[config.mk]
export PLATFORM = ihp-sg13g2
export DESIGN_NAME = instr_fetch
export DESIGN_NICKNAME = d
export VERILOG_FILES = /design/src/rtl/instr_fetch.sv
export SDC_FILE = /design/constraint.sdc
export NUM_CORES = 1
export LEC_CHECK = 0
export ABC_AREA = 1
export BUFFER_PORTS_ARGS = -buffer_cell sg13g2_buf_2
export CORE_ASPECT_RATIO = 0.7
export CORE_MARGIN = 22
export CORE_UTILIZATION = 50
export CTS_CLUSTER_DIAMETER = 200
export DETAILED_ROUTE_END_ITERATION = 16
export GPL_TIMING_DRIVEN = 0
export PLACE_DENSITY = 0.92
export SLEW_MARGIN = 20
export SYNTH_ARGS = -nofsm -noshare
export SYNTH_HDL_FRONTEND = slang
export SYNTH_SLANG_ARGS = --single-unit
[constraint.sdc]
create_clock -name CLK -period 3.1 [get_ports CLK]
set_clock_uncertainty 0.2 [all_clocks]
set_input_delay 0 -clock CLK [delete_from_list [all_inputs] [get_ports CLK]]
set_output_delay 0 -clock CLK [all_outputs]
set_load 0.02 [all_outputs]
[src/rtl/instr_fetch.sv]
// Instruction fetch stage: PC register, imem request/ack handshake, and a
// held instruction register split into OPCODE / flagbit / IMM.
// Latency: ack -> instr_valid next edge; instr_done -> new imem_req next edge.
// Backpressure: imem_req holds with a stable address until acked; the held
// instruction stays valid until execute pulses instr_done.
// Ports: CLK/RST_N; imem_req/imem_addr/imem_ack/imem_rdata memory side;
// instr_valid/OPCODE/flagbit/IMM/PC to decode; instr_done/PCWrite/PCNext from
// execute; fetch_fault sticky timeout flag.
// Optional macro FETCH_TIMEOUT_EN: enables the fetch-wait timeout and the
// FAULT state (fetch_fault is tied 0 otherwise).
module instr_fetch #(
  parameter int unsigned          ADDR_W   = 16,
  parameter logic [ADDR_W-1:0]    RESET_PC = '0,
  parameter int unsigned          TIMEOUT  = 15
) (
  input  logic              CLK,
  input  logic              RST_N,
  output logic              imem_req,
  output logic [ADDR_W-1:0] imem_addr,
  input  logic              imem_ack,
  input  logic [15:0]       imem_rdata,
  output logic              instr_valid,
  output logic [4:0]        OPCODE,
  output logic              flagbit,
  output logic [9:0]        IMM,
  output logic [ADDR_W-1:0] PC,
  input  logic              instr_done,
  input  logic              PCWrite,
  input  logic [ADDR_W-1:0] PCNext,
  output logic              fetch_fault
);

  typedef enum logic [1:0] {
    S_IDLE  = 2'd0,
    S_FETCH = 2'd1,
    S_HOLD  = 2'd2,
    S_FAULT = 2'd3
  } state_t;

  state_t            state_q, state_d;
  logic [ADDR_W-1:0] pc_q, pc_d;
  logic              req_q, req_d;
  logic              valid_q, valid_d;
  logic [15:0]       instr_q, instr_d;

`ifdef FETCH_TIMEOUT_EN
  localparam int unsigned     CNT_W    = (TIMEOUT > 1) ? $clog2(TIMEOUT + 1) : 1;
  localparam logic [CNT_W-1:0] CNT_LAST = CNT_W'(TIMEOUT - 1);
  logic [CNT_W-1:0] cnt_q, cnt_d;
  logic             fault_q, fault_d;
`else
  logic unused_timeout;
  assign unused_timeout = (TIMEOUT != 0);
`endif

  always_comb begin
    state_d = state_q;
    pc_d    = pc_q;
    req_d   = req_q;
    valid_d = valid_q;
    instr_d = instr_q;
`ifdef FETCH_TIMEOUT_EN
    cnt_d   = cnt_q;
    fault_d = fault_q;
`endif
    case (state_q)
      S_IDLE: begin
        state_d = S_FETCH;
        req_d   = 1'b1;
`ifdef FETCH_TIMEOUT_EN
        cnt_d   = '0;
`endif
      end
      S_FETCH: begin
        // An ack in the final wait cycle still wins over the timeout.
        if (req_q && imem_ack) begin
          instr_d = imem_rdata;
          state_d = S_HOLD;
          req_d   = 1'b0;
          valid_d = 1'b1;
        end
`ifdef FETCH_TIMEOUT_EN
        else if (cnt_q == CNT_LAST) begin
          state_d = S_FAULT;
          req_d   = 1'b0;
          fault_d = 1'b1;
        end else begin
          cnt_d = cnt_q + CNT_W'(1);
        end
`endif
      end
      S_HOLD: begin
        if (instr_done) begin
          pc_d    = PCWrite ? PCNext : (pc_q + ADDR_W'(1));
          valid_d = 1'b0;
          req_d   = 1'b1;
          state_d = S_FETCH;
`ifdef FETCH_TIMEOUT_EN
          cnt_d   = '0;
`endif
        end
      end
`ifdef FETCH_TIMEOUT_EN
      S_FAULT: begin
        state_d = S_FAULT;
        req_d   = 1'b0;
        valid_d = 1'b0;
      end
`endif
      default: begin
        state_d = S_IDLE;
        req_d   = 1'b0;
        valid_d = 1'b0;
      end
    endcase
  end

  always_ff @(posedge CLK or negedge RST_N) begin
    if (!RST_N) begin
      state_q <= S_IDLE;
      pc_q    <= RESET_PC;
      req_q   <= 1'b0;
      valid_q <= 1'b0;
      instr_q <= '0;
`ifdef FETCH_TIMEOUT_EN
      cnt_q   <= '0;
      fault_q <= 1'b0;
`endif
    end else begin
      state_q <= state_d;
      pc_q    <= pc_d;
      req_q   <= req_d;
      valid_q <= valid_d;
      instr_q <= instr_d;
`ifdef FETCH_TIMEOUT_EN
      cnt_q   <= cnt_d;
      fault_q <= fault_d;
`endif
    end
  end

  assign imem_req    = req_q;
  assign imem_addr   = pc_q;
  assign PC          = pc_q;
  assign instr_valid = valid_q;
  assign OPCODE      = instr_q[15:11];
  assign flagbit     = instr_q[10];
  assign IMM         = instr_q[9:0];
`ifdef FETCH_TIMEOUT_EN
  assign fetch_fault = fault_q;
`else
  assign fetch_fault = 1'b0;
`endif

endmodule
==> results of run 1 <==
## final cells by class
cell class	count	share of cell area, %
inverter	20	2.266
buffer	24	3.863
clock inverter	5	0.5572
timing repair buffer	140	31.98
multi-input combinational	108	23.40
clock buffer	9	2.675
tie	1	0.1486
sequential	35	35.10
## critical path: cells and delay by family (launching register included)
kind,cells,cell delay [ns]
flops,1,0.20
simple gates,2,0.30
buf+inv,5,1.21
compound gates,2,0.18
## state kept, by name, indices dropped and copies added, names as in the netlist
name and cells:
instr_q 16, instr_valid 1, PC 16, state_q 2
## power groups by stage
| stage | Combinational [W] | Clock (W) | Sequential (W) |
|---|---|---|---|
| global route | 0.000911 | 0.000238 | 0.00104 |
| finish | 0.000841 | 0.000218 | 0.00102 |
| detailed placement | 0.000764 | 0 | 0.00102 |
| global placement | 0.000740 | 0 | 0.00101 |
| floorplan | 0.000326 | 0 | 0.00112 |
| CTS | 0.000834 | 0.000223 | 0.00101 |
## what timing repair did
item / CTS / global route
hold endpoints to repair: 38 / 0
setup endpoints to repair: 0 / 0
hold buffers: 43 / 0
setup buffers: 0 / 0
## metal layers
layer | track usage, % | wire length (µm)
Metal2 | 23.29 | 5013
Metal3 | 11.66 | 3536
Metal4 | 0.7040 | 638
Metal5 | 0.04633 | 16
## per-stage QoR
step                      area, µm²  util (%)  power (W)  setup WS, ns
after detailed placement       4024     66.23   0.001783         1.123
after CTS                      4884     80.38   0.002070        0.9706
after floorplan                3164         -   0.001442         1.388
after global routing           4884     80.38   0.002184        0.7736
final                          4884     80.38   0.002077        0.8828
after global placement         3945     64.91   0.001746         1.223
## cell usage after synthesis, drive strengths merged
cell	n	area [µm²]
a21o	3	38.10
a21oi	16	145.2
a22oi	4	43.39
and2	1	9.072
buf	24	188.7
dfrbpq	35	1715
inv	20	110.7
mux2	16	290.3
nand2	24	177.8
nand2b	3	27.22
nand3	3	27.22
nand3b	1	12.70
nand4	2	21.77
nor2	6	43.55
nor2b	1	9.072
nor3	3	48.99
o21ai	21	190.5
tielo	1	7.258
xnor2	3	43.55
xor2	1	14.52
## path summary, 6_finish.rpt
path	from	to	slack [ns]
max	state_q[0]	PC[11]	0.88
min	instr_valid	instr_valid	0.1
max reg2reg	state_q[0]	PC[11]	0.88
min reg2reg	instr_valid	instr_valid	0.1
max in group asynchronous	RST_N	PC[2]	2.01
min in group asynchronous	RST_N	state_q[1]	0.38
## kinds of logic (layout without fill, tap and decap cells)
kind of cell | after synthesis | in the layout
AO/OA/AOI/OAI | 44 | 44
XOR/XNOR | 4 | 4
buffers and inverters | 44 | 198
flip-flops | 35 | 35
multiplexers | 16 | 16
other | 1 | 1
AND/OR/NAND/NOR | 44 | 44
==> metrics.yaml, run 1 <==
status: "finished clean"
power_density_nw_per_um2: 425.2
tightest_slew_ns: 0.3085
num_rows: 17
clockPowerShare_pct: 10.5
chipHeight_um: 110.6
drv_fanout: 0
place_inst: 285
hold_viol: 0
grt.total_usage_pct: 8.514
worstPathCellList: "inv_1, nand2_1, nor2_1, buf_1, buf_1, o21ai_1, dlygate4sd3_1, o21ai_1, dlygate4sd3_1"
cts.sinks: 35
dr_total_vias: 1899
synthSimpleGateAreaFrac_pct: 11.93
crit_fanout: 8
hpwl_um: 6506
multi_input_area_um2: 1143
setup_viol: 0
syn-num-nets: 225
ys_ff_latch: 35
start_util_pct: 52.08
area.growth.synth_to_final_pct: 54.36
cp-start-kind: "flop"
power_leakage_nw: 121.9
cts_buffers: 9
cts_tree: "done"
reg2reg_depth: 9
well_tap_count: 0
crit_slowest_cell: "dlygate4sd3_1"
post_cts_resized: 0
muxShareOfSynthArea_pct: 9.175
grt_antenna_before_repair: 0
synth-compound-area-share_pct: 13.18
crit_path_max_incr_delay_ns: 0.40
seqPwrFrac_pct: 49.0
cp.arrival_ns: 2.12
grt_pass1_wl_um: 14190
synth_comb_area_leader: "compound AO/OA/AOI/OAI gates"
whs_path_depth: 2
path_clk_slew_ns: 0.04
p_int_w: 0.001408
synth_area_per_cell_um2: 16.83
end_kind: "flop"
synth_warnings: 1
nNetsFinal: 376
grt_max_degree: 9
firstDrtPassIters: 4
ir_drop_uv: 3077
route.final.wire_length_um: 9204
hold_class: "flop to flop"
maxSlewViolCount: 0
dieArea_um2: 15380
netlist_instances: 188
ys_seq_area_share_pct: 54.19
detail_route.wl_per_cell_um: 26.91
finalSetupTns_ns: 0
p_comb_share_pct: 40.5
port_buffers: 86
drive_above_1_share_pct: 29.82
crit_type: "flop to flop"
core_area_um2: 6076
p_sw_share_pct: 32.19
drc: 0
synthXorXnorAreaFrac_pct: 1.835
fin_cells: 342
worstPathRequired_ns: 3.00
overflow: 0
holdWs_ns: 0.09698
rsz0062_at_grt: "no"
final_common_cell: "buf_2"
timing.fmax_mhz: 451.0
drtAntennaViolNets: 0
drt_iter0_drc: 178
cap_violations: 0
clock_latency_ns: 0.22
period_needed_ns: 2.217
grt_pass1_vias: 1975
chipWidth_um: 139.1
root_buffer: "buf_4"
io_pins: 88
diodes: 0
cts_buffer_depth: 2
vias_per_cell: 5.553
place_congestion: 0.5346
power.net_switching_w: 0.0006686
fillers: 229
layout_common_cells: "buf_2, dlygate4sd3_1, dfrbpq_1, buf_1, inv_1"
min_period_over_period_pct: 71.52
cts_max_level: 3
slew_headroom_pct: 87.70
regArea_um2: 1715
synth_area_um2: 3164
synth.distinct_cells: 23
No activity file was read; power rests on OpenSTA's default activity.
==> inputs of run 2 (changes only) <==
- CORE_UTILIZATION: 50 -> 43
- PLACE_DENSITY: 0.92 -> 0.85
- clock period: 3.1 -> 1.8 ns (I/O delays scaled with it)
==> run 2 against run 1 <==
Compared with the run above: sequential share of layout area decreased by 0.49 points; the flow now finishes with violations (setup timing); highest routed layer is now Metal4; final area increased by 1.6%; sequential power increased by 72%; critical path type unchanged; via count increased by 0.63%; clock power increased by 69%; wire length increased by 1.5%; cell count increased by 3.2%.
==> metrics.yaml, run 2 (same netlist as run 1, synthesis figures left out) <==
cts.sinks: 35
slew_headroom_pct: 90.70
power_leakage_nw: 166.4
p_sw_share_pct: 31.78
tightest_slew_ns: 0.2331
route.final.wire_length_um: 9340
grt_pass1_vias: 1906
seqPwrFrac_pct: 49.0
hold_viol: 0
start_util_pct: 45.49
finalSetupTns_ns: -0.1655
root_buffer: "buf_4"
dr_total_vias: 1911
core_area_um2: 6956
setup_viol: 3
firstDrtPassIters: 4
place_congestion: 0.5598
fin_cells: 353
vias_per_cell: 5.414
port_buffers: 86
drc: 0
cts_buffer_depth: 2
area.growth.synth_to_final_pct: 56.88
crit_type: "flop to flop"
period_needed_ns: 1.875
io_pins: 88
power_density_nw_per_um2: 718.7
cts_buffers: 9
drt_iter0_drc: 127
hpwl_um: 6639
final_common_cell: "buf_2"
rsz0062_at_grt: "yes"
clock_latency_ns: 0.22
drv_fanout: 0
cts_tree: "done"
clockPowerShare_pct: 10.3
maxSlewViolCount: 0
cp.arrival_ns: 1.76
setup_slack_ns: -0.07468
status: "finished, violations left"
grt_antenna_before_repair: 0
fillers: 324
worstPathRequired_ns: 1.69
min_period_over_period_pct: 104.1
detail_route.wl_per_cell_um: 26.46
grt.total_usage_pct: 7.362
nNetsFinal: 387
hold_class: "flop to flop"
drive_above_1_share_pct: 30.88
drtAntennaViolNets: 0
overflow: 0
grt_pass1_wl_um: 13770
cap_violations: 0
chipWidth_um: 146.5
grt_max_degree: 9
place_inst: 285
p_comb_share_pct: 40.6
regArea_um2: 1718
path_clk_slew_ns: 0.04
well_tap_count: 0
power.net_switching_w: 0.001134
failed_checks: "setup timing"
cp-start-kind: "flop"
p_int_w: 0.002434
diodes: 0
multi_input_area_um2: 1154
dieArea_um2: 16960
timing.fmax_mhz: 533.4
num_rows: 18
chipHeight_um: 115.8
cts_max_level: 3
crit_fanout: 4
ir_drop_uv: 6390
dp_slack_ns: -0.1784
layout_common_cells: "buf_2, buf_1, dlygate4sd3_1, dfrbpq_1, inv_1"
end_kind: "flop"
run 2: cell count changes in the layout (fill, tap and decap cells not counted), sizes merged:
cell,delta
dlygate4sd3,-2
buf,+13
run 2: cell type report:
cell class	instances	area share [%]
Inverter	20	2.230
Sequential cell	35	34.61
Clock inverter	5	0.5482
Timing Repair Buffer	151	32.79
Multi-Input combinational cell	108	23.25
Clock buffer	9	2.632
Buffer	24	3.801
Tie cell	1	0.1462
run 2: worst paths after layout:
path	startpoint	to	slack, ns	cells past startpoint
max	PC[1]	PC[13]	-0.07	12
min	instr_valid	instr_valid	0.08	2
max reg2reg	PC[1]	PC[13]	-0.07	12
min reg2reg	instr_valid	instr_valid	0.08	2
max in group asynchronous	RST_N	instr_q[11]	0.78	4
min in group asynchronous	RST_N	PC[8]	0.32	3
run 2: power by group through the flow:
stage | sequential (W) | clock, W | combinational [W]
6_report | 0.00175 | 0.000369 | 0.00145
5_1_grt | 0.00178 | 0.000403 | 0.00158
4_1_cts | 0.00174 | 0.000379 | 0.00143
3_5_place_dp | 0.00175 | 0 | 0.00132
3_3_place_gp | 0.00173 | 0 | 0.00128
2_1_floorplan | 0.00192 | 0 | 0.000562
run 2: routing by layer:
metal / wire length [µm] / share of wire, % / vias to the layer above / GRT usage [%]
Metal1: - / - / 961 / -
Metal2: 4724 / 51 / 866 / 18.85
Metal3: 3927 / 42 / 84 / 11.10
Metal4: 688 / 7.4 / 0 / 0.4564
Metal5: 0 / 0 / - / 0
run 2: critical path: stages (launching register included):
cell and delay, ns:
dfrbpq_2 0.21, nand2_2 0.08, nor3_2 0.15, nand4_1 0.17
nor3_2 0.18, nand4_1 0.13, buf_2 0.12, nor3_2 0.15
buf_2 0.13, buf_1 0.07, o21ai_1 0.06, nand2b_1 0.05
o21ai_1 0.05
run 2: stage by stage:
stage	utilization, %	area (µm²)	total power, W	hold slack [ns]
after detailed placement	57.85	4024	0.003071	-0.02037
final	71.36	4964	0.003568	0.08377
after global routing	71.36	4964	0.003771	0.1132
after CTS	70.32	4892	0.003549	0.09004
after global placement	56.70	3945	0.003016	-0.01399
after floorplan	-	3164	0.002483	-0.1030
run 2: repair_timing:
action                                  CTS  global route
hold endpoints to repair                 38             0
endpoints found under the setup margin    4             6
pin swaps                                 1             8
resized for setup                         0             5
setup buffers                             3            10
hold buffers                             42             0
==> inputs of run 3 (changes only) <==
- ABC_AREA: 1 -> not set
- CORE_UTILIZATION: 43 -> 44
- TNS_END_PERCENT: not set -> 50
==> run 3 against run 2 <==
Compared with the run above: the flow now finishes without violations; synthesized cell count rose by 7.4%; sequential cell count is the same; core utilization decreased by 2.2 points; critical path type unchanged; largest power group unchanged.
==> metrics.yaml, run 3 <==
status: "finished clean"
slew_headroom_pct: 84.13
drt_iter0_drc: 123
synth_area_per_cell_um2: 16.67
cts_max_level: 3
cp_top_family: "buffers and inverters"
crit_buf_inv: 4
maxSlewViolCount: 0
place_congestion: 0.5117
grt_max_degree: 9
cts_buffers: 9
setup_viol: 0
crit_top_cell: "buf_1"
root_buffer: "buf_4"
crit_slowest_cell: "dlygate4sd3_1"
synth-compound-area-share_pct: 10.77
drtAntennaViolNets: 0
end_kind: "flop"
grt.total_usage_pct: 7.788
grt_antenna_before_repair: 0
path_clk_slew_ns: 0.04
worstPathCellList: "nand3b_1, buf_1, buf_1, buf_2, nand2b_1, o21ai_1, dlygate4sd3_1, a21oi_1"
diodes: 0
power_density_nw_per_um2: 651.5
hold_class: "flop to flop"
seqPwrFrac_pct: 50.5
num_rows: 19
p_comb_share_pct: 38.2
muxShareOfSynthArea_pct: 8.621
drv_fanout: 0
cts_buffer_depth: 2
syn-num-nets: 239
synth_comb_area_leader: "simple AND/OR/NAND/NOR gates"
grt_pass1_vias: 2091
min_period_over_period_pct: 94.94
cap_violations: 0
clock_latency_ns: 0.22
cts_tree: "done"
hpwl_um: 7251
grt_pass1_wl_um: 14870
layout_common_cells: "buf_2, dlygate4sd3_1, buf_1, dfrbpq_1, o21ai_1"
firstDrtPassIters: 4
nNetsFinal: 397
area.growth.synth_to_final_pct: 53.66
vias_per_cell: 5.777
detail_route.wl_per_cell_um: 27.23
period_needed_ns: 1.709
synthSimpleGateAreaFrac_pct: 21.77
port_buffers: 86
p_sw_share_pct: 31.62
cp.arrival_ns: 1.61
core_area_um2: 7481
cp-start-kind: "flop"
synthXorXnorAreaFrac_pct: 0
drc: 0
crit_fanout: 8
ir_drop_uv: 5215
drive_above_1_share_pct: 29.48
synth_common_cells: "dfrbpq_1, buf_1, o21ai_1"
p_int_w: 0.002305
power_leakage_nw: 186.7
crit_type: "flop to flop"
place_inst: 305
ys_ff_latch: 35
synth_warnings: 1
start_util_pct: 45.02
netlist_instances: 202
overflow: 0
cts.sinks: 35
dieArea_um2: 17410
clockPowerShare_pct: 11.3
tightest_slew_ns: 0.3979
synth_area_um2: 3368
crit_path_max_incr_delay_ns: 0.40
synthFlopType: "dfrbpq_1"
synth.most_common_cell: "dfrbpq_1"
synth_top_cell_by_area: "dfrbpq_1"
well_tap_count: 0
cts_setup_buffers: 0
dr_total_vias: 2097
io_pins: 88
synth.distinct_cells: 27
worstPathRequired_ns: 1.70
final_common_cell: "buf_2"
chipWidth_um: 148.6
place_area_um2: 4271
hold_viol: 0
chipHeight_um: 117.2
route.final.wire_length_um: 9885
power.net_switching_w: 0.001066
ys_top_cells_by_area: "dfrbpq_1, mux2_1, buf_1"
timing.fmax_mhz: 585.2
stdcell_area_um2: 5175
ys_seq_area_share_pct: 50.92
fin_cells: 363
synth_top_area_share_pct: 50.92
[run 3: cell types whose count changed after synthesis, sizes merged, moves of 6 or more]
cell   before  now
nor4        0   11
nand2      24    9
buf        24   30
nor3        3   12
inv        20    7
a21oi      16   10
[run 3: what timing repair did]
action	CTS	global route
hold endpoints to repair	38	0
hold buffers	44	0
resized for setup	0	8
setup endpoints to repair	0	4
[run 3: metal layers]
metal	vias to the layer above	GRT usage, %	routed length (µm)	share of wire, %
Metal5	-	0	0	0
Metal1	1050	-	-	-
Metal3	88	11.23	4000	40
Metal2	959	21.01	5316	54
Metal4	0	0.07937	568	5.7
[run 3: path summary, 6_finish.rpt]
kind	endpoint	cells past startpoint	from	slack [ns]
max	PC[1]	8	state_q[0]	0.09
min	instr_q[6]	1	instr_q[6]	0.12
max reg2reg	PC[1]	8	state_q[0]	0.09
min reg2reg	instr_q[6]	1	instr_q[6]	0.12
max in group asynchronous	PC[8]	5	RST_N	0.55
min in group asynchronous	instr_q[14]	3	RST_N	0.27
[run 3: metrics by stage]
| step | setup TNS, ns | setup WS [ns] | util (%) | total power, W | hold WS, ns |
|---|---|---|---|---|---|
| floorplan | 0 | 0.4647 | - | 0.002350 | -0.1030 |
| global placement | 0 | 0.3518 | 55.45 | 0.002831 | -0.007922 |
| detailed placement | 0 | 0.1667 | 57.09 | 0.002901 | -0.006084 |
| CTS | 0 | 0.02984 | 68.81 | 0.003362 | 0.1200 |
| global route | -0.009331 | -0.009331 | 69.17 | 0.003548 | 0.1157 |
| finish | 0 | 0.09109 | 69.17 | 0.003371 | 0.1206 |
[run 3: kinds of logic after synthesis]
| kind of cell | after synthesis |
|---|---|
| other | 1 |
| muxes | 16 |
| and+or+nand+nor | 75 |
| buffers and inverters | 37 |
| AOI/OAI and AO/OA | 38 |
| DFF | 35 |
[run 3: power groups by stage]
| stage | logic (W) | clock network, W | registers [W] |
|---|---|---|---|
| 2_1_floorplan | 0.000491 | 0 | 0.00186 |
| 3_3_place_gp | 0.00112 | 0 | 0.00171 |
| 3_5_place_dp | 0.00120 | 0 | 0.00170 |
| 4_1_cts | 0.00128 | 0.000385 | 0.00170 |
| 5_1_grt | 0.00139 | 0.000418 | 0.00174 |
| 6_report | 0.00129 | 0.000381 | 0.00170 |
[run 3: worst reg2reg max path, stage delays in order (launching register included)]
cell,delay [ns]
dfrbpq_1,0.27
nand3b_1,0.12
buf_1,0.15
buf_1,0.14
buf_2,0.16
nand2b_1,0.08
o21ai_1,0.05
dlygate4sd3_1,0.40
a21oi_1,0.03
[run 3: area by class of cell]
cell class / count / area (µm²)
sequential: 35 / 1715
clock inverter: 5 / 27.22
clock buffer: 9 / 130.6
inverter: 7 / 38.10
multi-input combinational: 129 / 1397
fill: 357 / 2306
timing repair buffer: 147 / 1638
buffer: 30 / 221.4
tie: 1 / 7.258
